===== src/rtl/rv32i_types.sv =====
// Shared types for the cache-to-memory path: arbiter FSM states and cacheline width.
package rv32i_types;

    localparam int LINE_W = 256;

    typedef enum logic [1:0] {
        IDLE    = 2'd0,
        SERVE_I = 2'd1,
        SERVE_D = 2'd2
    } arb_state_t;

endpackage


===== src/rtl/cache_arbiter.sv =====
// Arbitrates icache/dcache line requests onto one cacheline adaptor; ARB_ROUND_ROBIN_EN selects round-robin contention.
// Latency: one-cycle grant from IDLE; response forwarded combinationally; at least one IDLE cycle between transactions.
// Backpressure: a request stays pending until its SERVE state sees pmem_resp; the losing cache simply waits.
module cache_arbiter #(
    parameter int LINE_W = rv32i_types::LINE_W,
    parameter int ADDR_W = 32
) (
    input  logic              clk,
    input  logic              rst,
    input  logic              i_pmem_read,
    input  logic [ADDR_W-1:0] i_pmem_address,
    output logic [LINE_W-1:0] i_pmem_rdata,
    output logic              i_pmem_resp,
    input  logic              d_pmem_read,
    input  logic              d_pmem_write,
    input  logic [ADDR_W-1:0] d_pmem_address,
    input  logic [LINE_W-1:0] d_pmem_wdata,
    output logic [LINE_W-1:0] d_pmem_rdata,
    output logic              d_pmem_resp,
    output logic              pmem_read,
    output logic              pmem_write,
    output logic [ADDR_W-1:0] pmem_address,
    output logic [LINE_W-1:0] pmem_wdata,
    input  logic [LINE_W-1:0] pmem_rdata,
    input  logic              pmem_resp
);
    import rv32i_types::*;

    arb_state_t        state_q, state_d;
    logic [ADDR_W-1:0] addr_q, addr_d;
    logic [LINE_W-1:0] wdata_q, wdata_d;
    logic              write_q, write_d;
    logic              i_req, d_req, grant_d;
`ifdef ARB_ROUND_ROBIN_EN
    // 1 = dcache was granted last, 0 = icache
    logic              last_q, last_d;
`endif

    always_ff @(posedge clk) begin
        if (rst) begin
            state_q <= IDLE;
            addr_q  <= '0;
            wdata_q <= '0;
            write_q <= 1'b0;
`ifdef ARB_ROUND_ROBIN_EN
            last_q  <= 1'b0;
`endif
        end else begin
            state_q <= state_d;
            addr_q  <= addr_d;
            wdata_q <= wdata_d;
            write_q <= write_d;
`ifdef ARB_ROUND_ROBIN_EN
            last_q  <= last_d;
`endif
        end
    end

    assign i_req = i_pmem_read;
    assign d_req = d_pmem_read | d_pmem_write;
`ifdef ARB_ROUND_ROBIN_EN
    assign grant_d = d_req & (~i_req | ~last_q);
`else
    assign grant_d = d_req;
`endif

    always_comb begin
        state_d = state_q;
        addr_d  = addr_q;
        wdata_d = wdata_q;
        write_d = write_q;
`ifdef ARB_ROUND_ROBIN_EN
        last_d  = last_q;
`endif
        case (state_q)
            IDLE: begin
                if (grant_d) begin
                    state_d = SERVE_D;
                    addr_d  = d_pmem_address;
                    wdata_d = d_pmem_wdata;
                    // a simultaneous read+write is treated as a writeback
                    write_d = d_pmem_write;
`ifdef ARB_ROUND_ROBIN_EN
                    last_d  = 1'b1;
`endif
                end else if (i_req) begin
                    state_d = SERVE_I;
                    addr_d  = i_pmem_address;
                    wdata_d = '0;
                    write_d = 1'b0;
`ifdef ARB_ROUND_ROBIN_EN
                    last_d  = 1'b0;
`endif
                end
            end
            SERVE_I, SERVE_D: begin
                if (pmem_resp) state_d = IDLE;
            end
            default: state_d = IDLE;
        endcase
    end

    // outputs are forced quiet while rst is high, even before the reset edge lands
    always_comb begin
        pmem_read    = 1'b0;
        pmem_write   = 1'b0;
        pmem_address = '0;
        pmem_wdata   = '0;
        i_pmem_resp  = 1'b0;
        d_pmem_resp  = 1'b0;
        i_pmem_rdata = pmem_rdata;
        d_pmem_rdata = pmem_rdata;
        if (!rst) begin
            pmem_address = addr_q;
            pmem_wdata   = wdata_q;
            case (state_q)
                SERVE_I: begin
                    pmem_read   = 1'b1;
                    i_pmem_resp = pmem_resp;
                end
                SERVE_D: begin
                    pmem_read   = ~write_q;
                    pmem_write  = write_q;
                    d_pmem_resp = pmem_resp;
                end
                default: ;
            endcase
        end
    end

endmodule

===== config.mk =====
export PLATFORM = ihp-sg13g2
export DESIGN_NAME = cache_arbiter
export DESIGN_NICKNAME = d
export VERILOG_FILES = /design/src/rtl/rv32i_types.sv /design/src/rtl/cache_arbiter.sv
export SDC_FILE = /design/constraint.sdc
export NUM_CORES = 1
export LEC_CHECK = 0
export BUFFER_PORTS_ARGS = -buffer_cell sg13g2_buf_2
export CORE_AREA = 24 24 447 450
export DETAILED_ROUTE_END_ITERATION = 7
export DIE_AREA = 0 0 471 474
export PLACE_DENSITY = 0.47
export SYNTH_ARGS = -nofsm -noshare
export SYNTH_HDL_FRONTEND = slang
export SYNTH_SLANG_ARGS = --single-unit

===== constraint.sdc =====
create_clock -name clk -period 0.9 [get_ports clk]
set_input_delay 0.09 -clock clk [delete_from_list [all_inputs] [get_ports clk]]
set_output_delay 0.09 -clock clk [all_outputs]
set_load 0.05 [all_outputs]

-- Word level (Yosys, flattened, before mapping)
Cells that the tools add are included.
- bits of input ports: 582
- bits in registers: 291
- word-level logic and storage cells: 35
- mux-type cells: 20
- equality and inequality tests: 4
- reduce and logical (&&, ||, !) cells: 5
- bitwise gates (word level): 2
- operator list (operator ; number):
    2-to-1 mux 256 bit ; 3
    2-to-1 mux 32 bit ; 3
    2-to-1 mux 1 bit ; 9
    2-to-1 mux 2 bit ; 3
    one-hot mux 2 bit (2 select lines) ; 1
    AND reduction 2 bit ; 2
    inequality test 3 bit (second input constant) ; 1
    == test 2 x 1 -> 1 bit (second input constant) ; 1
    == test 2 bit (second input constant) ; 1
    logical NOT 2 bit ; 1
    inequality test 2 bit (second input constant) ; 1
    one-hot mux 1 bit (2 select lines) ; 1
    nonzero test 2 bit ; 1
    OR reduction 2 bit ; 1
    inverter 1 bit ; 1
    bitwise OR 1 bit ; 1

-- Longest topological paths before layout
Gate-level depths: netlist of the first run.
- word-level depth: 4
- mapped depth: 8
- gate-level depth less buffers: 4

-- Worst setup path after synthesis of the first run
Ideal clock, no wire load.
- kind: input port to output port
- start: input port rst
- end: output port i_pmem_resp
- setup slack: -277 ps
- data arrival time: 1087 ps
- stages: 4
- path buffers: 3
- cells stage by stage: buf_2 > buf_2 > buf_2 > nor4_1
- cells in the longest elaborated chain, start to end: 1
- ends and longest elaborated chain (what ; RTL line ; text):
    start, declared ; cache_arbiter.sv:9 ; input logic rst,
    2-to-1 mux 1 bit ; cache_arbiter.sv:113 ; if (!rst) begin
    end, declared ; cache_arbiter.sv:13 ; output logic i_pmem_resp,
Every way passes these cells.

-- Worst setup path after layout of the first run
- start: register state_q[0]
- end: register wdata_q[143]
- cells in the longest elaborated chain, start to end: 2
- ends and longest elaborated chain (what ; RTL line ; text):
    start, declared ; cache_arbiter.sv:29 ; arb_state_t state_q, state_d;
    start signal, assigned ; cache_arbiter.sv:49 ; state_q <= state_d;
    logical NOT 2 bit ; cache_arbiter.sv:75 ; case (state_q)
    AND reduction 2 bit (no line) ; - ;
    end signal, assigned ; cache_arbiter.sv:51 ; wdata_q <= wdata_d;
    end, declared ; cache_arbiter.sv:31 ; logic [LINE_W-1:0] wdata_q, wdata_d;
Every way passes these cells.
A chain may end at the register's enable or synchronous reset.

==> results of run 1 <==
metal layers:
layer | vias to the layer above | share of wire, %
Metal2 | 7432 | 44
Metal1 | 7371 | -
Metal3 | 417 | 50
Metal5 | - | 3.0
Metal4 | 54 | 2.8
worst reg2reg max path: cells and delay by family (launching register included):
kind,cells,stage delay (ps)
buf+inv,6,520
flops,1,200
compound gates,2,170
simple gates,1,80
layout make-up:
cell class	count	area, sq um	area share (%)
repair buffers	1287	21000	42.6
tie cells	291	2110	4.28
multi-input cells	695	8300	16.8
clock buffers	50	2250	4.55
clock inverters	1	7.26	0.0147
flip-flops and latches	291	14300	28.9
inverters	258	1410	2.86
sequential cells by signal (all words and copies together) (netlist names):
name     count
addr_q      32
wdata_q    256
state_q      2
write_q      1
report_power, final:
part / internal [mW] / switching, mW / total [mW]
Sequential: 18.8 / 0.192 / 19.0
Combinational: 4.95 / 3.75 / 8.70
Clock: 8.01 / 4.38 / 12.4
Total: 31.7 / 8.32 / 40.1
through the flow:
stage	std cells	utilization (%)	power (mW)	TNS [ps]
final	2873	27.6	40.1	-32030
after detailed placement	2380	18.8	24.4	-86510
after global routing	2873	27.6	41.3	-60000
after CTS	2732	25.7	39.3	-37100
after floorplan	2154	-	24.7	-32680
after global placement	2376	18.8	24.4	-75850
cells by family after synthesis:
group	after synthesis	synth area share, %
buffers and inverters	877	23.9
AO/OA/AOI/OAI	261	10.1
AND/OR/NAND/NOR	402	12.7
multiplexers	32	2.08
other	1	0.0261
flip-flops	291	51.2
cell usage after synthesis:
cell / n
a21oi_1: 2
a22oi_1: 257
and3_1: 2
buf_1: 523
buf_16: 2
buf_2: 48
buf_4: 17
buf_8: 29
dfrbpq_1: 291
inv_1: 258
mux2_1: 32
nand2_1: 3
nand2b_1: 1
nand3b_1: 1
nor2_1: 67
nor2b_1: 291
nor3_1: 34
nor4_1: 2
o21ai_1: 2
or2_1: 1
tiehi: 1
repair_timing:
item / CTS / global route
endpoints found under the hold margin: 253 / 0
setup buffers: 53 / 151
setup endpoints to repair: 568 / 539
hold buffers: 253 / 0
gates resized for setup: 815 / 257
pin swaps: 106 / 98
worst paths after layout:
path / end / slack (ps) / depth (start not counted)
min: wdata_q[85]$_SDFFE_PP0P_ / 40 / 3
max: wdata_q[143]$_SDFFE_PP0P_ / -180 / 9
max reg2reg: wdata_q[143]$_SDFFE_PP0P_ / -180 / 9
min reg2reg: addr_q[28]$_SDFFE_PP0P_ / 310 / 2
==> metrics.cfg, run 1 <==
[setup_path]
arrival_ps = 1250
max_stage_delay_ps = 200
start_kind = flip-flop
crit_family = buffers and inverters
cpMostUsedCell = buf_16
required_ps = 1060
crit_buf_inv = 6
end_kind = flip-flop
crit_type = reg2reg
worst_path_max_delay_cell = dfrbpq_2
regToRegStartpoint = state_q[0]$_SDFFE_PP0P_
startpoint = state_q[0]$_SDFFE_PP0P_
path_cells = nor2_2 -> o21ai_1 -> buf_2 -> buf_16 -> buf_16 -> buf_16 -> buf_8 -> a22oi_1 -> inv_1
path_max_fanout = 7

[sta]
period_share_pct = 120
setup_viol = 292
worst_pin_slew_ps = 176
rsz0062_at_grt = true
fin_skew_ps = 10.6
drv_fanout = 0
finalHoldViolations = 0
slew_viol_final = 0
timing.final.ws_setup_ps = -183
relSlewSlack_pct = 93.0
whs_ps = 43.4
fin_crit_ps = 1080
fmax_mhz = 924

[outcome]
violations = negative setup slack
outcome = finished, violations left

[drt]
dr.pass1.iters = 4
dr_wl_metal4_um = 4060
metal2Wirelength_um = 64900
route.detailed.drc = 0
vias_per_cell = 5.32
drt_wl_total_um = 147000
wl_metal3_um = 73200
antenna_left = 0
via_count = 15300
wire_per_inst_um = 51.0
drt-initial-drc-count = 807

[logic_synthesis]
synth-seq-cells = 291
avgSynthCellArea_sq_um = 15.0
ys_types = 21
yosysSeqAreaShare_pct = 51.2
synth.area.top_cells = dfrbpq_1 51%, buf_1 14%, a22oi_1 10%, nor2b_1 9.5%, inv_1 5.0%
synth_top_area_share_pct = 51.2
yosysWarnings = 1
synth_cells = 1864
synth_top_area_cell = dfrbpq_1
netlist_area_sq_um = 27900

[final_layout]
diodes = 0
layout-drive-gt1-share_pct = 42.6
syn_to_final_growth_pct = 77.2
mostFrequentLayoutCell = buf_2
most-common-layout-cells = 366 x buf_2, 321 x buf_8, 291 x tiehi
finalInstanceArea_sq_um = 49400
fin_nets = 3452
num-fill-cells = 11800

[global_route]
grt_overflow = 0
grtUsagemetal4_pct = 0.723
antenna_found_initial = 0
first_global_vias = 16000
grt.busiest_layer = Metal2
grt_use_total_pct = 7.92
grt_pass1_wl_um = 180000
gr-usage-metal3_pct = 14.8
grt_max_degree = 9
metal2_usage_pct = 15.2

[clock_network]
cts-buffers-inserted = 46
htreeDepth = 3
clk_latency_ps = 290
cts_tree = done
clk_pin_slew_ps = 30
cts_root_buf = buf_16
cts_num_sinks = 291
cts.path.max_buffers = 3

[hold_path]
worstHoldStart = d_pmem_wdata[85]
holdCritPathClass = in2reg

[floorplanning]
ios = 1386
die_y_um = 474
initial_core_util_pct = 15.6
taps = 0
die_x_um = 471
dieArea_sq_um = 223000
core_sq_um = 179000
fp-row-count = 112

[placement]
gp_congestion = 0.645
place_hpwl_um = 120000
dp_slack_ps = -442
io_buffers = 617
placed_area_sq_um = 33700

[power_and_ir_drop]
irDropWorstVdd_v = 0.0122
pwr_density_cell_nw_per_um2 = 812
p_leak_nw = 8680

[run]
maxCapViolCount = 0

(Power assumes the default switching activity.)
==> inputs of run 2 (changes only) <==
- CTS_BUF_LIST: unset -> sg13g2_buf_8
==> metrics.cfg, run 2 (synthesis results as in run 1) <==
[setup_path]
end_kind = flip-flop
arrival_ps = 1310
crit_buf_inv = 6
worst_path_max_delay_cell = dfrbpq_2
max_stage_delay_ps = 210
required_ps = 1100
start_kind = flip-flop
crit_type = reg2reg
path_cells = nor2_2 -> o21ai_1 -> buf_2 -> buf_16 -> buf_16 -> buf_16 -> buf_16 -> a22oi_1 -> inv_1
cpMostUsedCell = buf_16
crit_family = buffers and inverters
path_max_fanout = 7

[global_route]
grt_use_total_pct = 7.95
first_global_vias = 16100
grt_overflow = 0
antenna_found_initial = 0
grt_pass1_wl_um = 182000
grt_max_degree = 9

[sta]
fmax_mhz = 899
slew_viol_final = 0
fin_skew_ps = 16.3
setup_viol = 319
worst_pin_slew_ps = 198
drv_fanout = 0
relSlewSlack_pct = 92.1
finalHoldViolations = 0
fin_crit_ps = 1110
whs_ps = 16.2
timing.final.ws_setup_ps = -213
rsz0062_at_grt = true
period_share_pct = 124

[clock_network]
cts_root_buf = buf_8
clk_pin_slew_ps = 30
cts_num_sinks = 291
htreeDepth = 3
clk_latency_ps = 320
cts_tree = done
cts-buffers-inserted = 47
cts.path.max_buffers = 3

[final_layout]
fin_nets = 3575
layout-drive-gt1-share_pct = 41.9
top_register = wdata_q
largest_reg_flops = 256
most-common-layout-cells = 404 x buf_8, 352 x buf_2, 318 x buf_1
top_regs = wdata_q x256, addr_q x32, state_q x2
mostFrequentLayoutCell = buf_8
num-fill-cells = 11800
finalInstanceArea_sq_um = 50500
diodes = 0
syn_to_final_growth_pct = 81.2

[outcome]
outcome = finished, violations left
violations = negative setup slack

[floorplanning]
fp-row-count = 112
die_y_um = 474
initial_core_util_pct = 15.6
dieArea_sq_um = 223000
ios = 1386
core_sq_um = 179000
taps = 0
die_x_um = 471

[drt]
vias_per_cell = 5.23
drt-initial-drc-count = 834
route.detailed.drc = 0
antenna_left = 0
dr_wl_metal4_um = 4000
drt_wl_total_um = 149000
metal2Wirelength_um = 66600
wire_per_inst_um = 49.6
dr.pass1.iters = 4
wl_metal3_um = 73800
via_count = 15700

[placement]
gp_congestion = 0.645
io_buffers = 617
placed_area_sq_um = 33700
place_hpwl_um = 120000

[hold_path]
holdCritPathClass = in2reg

[power_and_ir_drop]
pwr_density_cell_nw_per_um2 = 711
p_leak_nw = 8630
irDropWorstVdd_v = 0.0106

[run]
maxCapViolCount = 0

-- run 2: cell count changes in the layout (fill, tap and decap cells not counted), moves of 3 or more --
cell           delta
buf_1           +105
buf_8            +83
buf_4            -30
buf_16           -26
buf_2            -14
dfrbpq_1         -14
dfrbpq_2         +14
dlygate4sd3_1     +3
inv_1             +3
nor3_1            -3
nor3_2            +3
-- run 2: power by group --
part           switching (mW)  internal [mW]
clock                    3.74           4.05
combinational            3.88           5.29
sequential              0.183           18.8
total                    7.80           28.1
-- run 2: area by class of cell --
| cell class | count | area [sq um] | area share, % |
|---|---|---|---|
| Clock buffer | 49 | 1160 | 2.29 |
| Clock inverter | 6 | 45.4 | 0.0898 |
| Inverter | 258 | 1410 | 2.79 |
| Multi-Input combinational cell | 695 | 8330 | 16.5 |
| Sequential cell | 291 | 14300 | 28.3 |
| Tie cell | 291 | 2110 | 4.18 |
| Timing Repair Buffer | 1409 | 23200 | 45.8 |
-- run 2: metrics by stage --
step	TNS (ps)	instances	util, %	setup WS, ps	power (mW)
2_1_floorplan	-32680	2154	-	-170	24.7
3_3_place_gp	-75850	2376	18.8	-277	24.4
3_5_place_dp	-86510	2380	18.8	-442	24.4
4_1_cts	-38750	2761	25.5	-183	34.8
5_1_grt	-70870	2999	28.2	-277	37.1
6_report	-37440	2999	28.2	-213	35.9
-- run 2: worst paths after layout --
| kind | from | end | slack (ps) | cells after the start |
|---|---|---|---|---|
| min | d_pmem_wdata[58] | wdata_q[58]$_SDFFE_PP0P_ | 20 | 3 |
| max | state_q[0]$_SDFFE_PP0P_ | wdata_q[40]$_SDFFE_PP0P_ | -210 | 9 |
| min reg2reg | addr_q[26]$_SDFFE_PP0P_ | addr_q[26]$_SDFFE_PP0P_ | 310 | 2 |
| max reg2reg | state_q[0]$_SDFFE_PP0P_ | wdata_q[40]$_SDFFE_PP0P_ | -210 | 9 |
-- run 2: metal layers --
metal | global-route usage [%] | part of all wire (%) | vias to the layer above
Metal4 | 0.716 | 2.7 | 48
Metal2 | 15.3 | 45 | 7585
Metal3 | 14.9 | 50 | 430
Metal1 | - | - | 7623
Metal5 | 0.871 | 2.9 | -
-- run 2: what timing repair did --
action                                  CTS  global route
hold buffers                            254             2
endpoints found under the setup margin  574           572
setup buffers                            79           251
hold endpoints to repair                254             2
resized for setup                       889           319
pin swaps                               106           143
-- run 2: worst reg2reg max path, stage by stage, from the launching register on --
cell and delay (ps):
dfrbpq_2 210, nor2_2 70, o21ai_1 110, buf_2 130, buf_16 90, buf_16 80
buf_16 80, buf_16 70, a22oi_1 100, inv_1 50
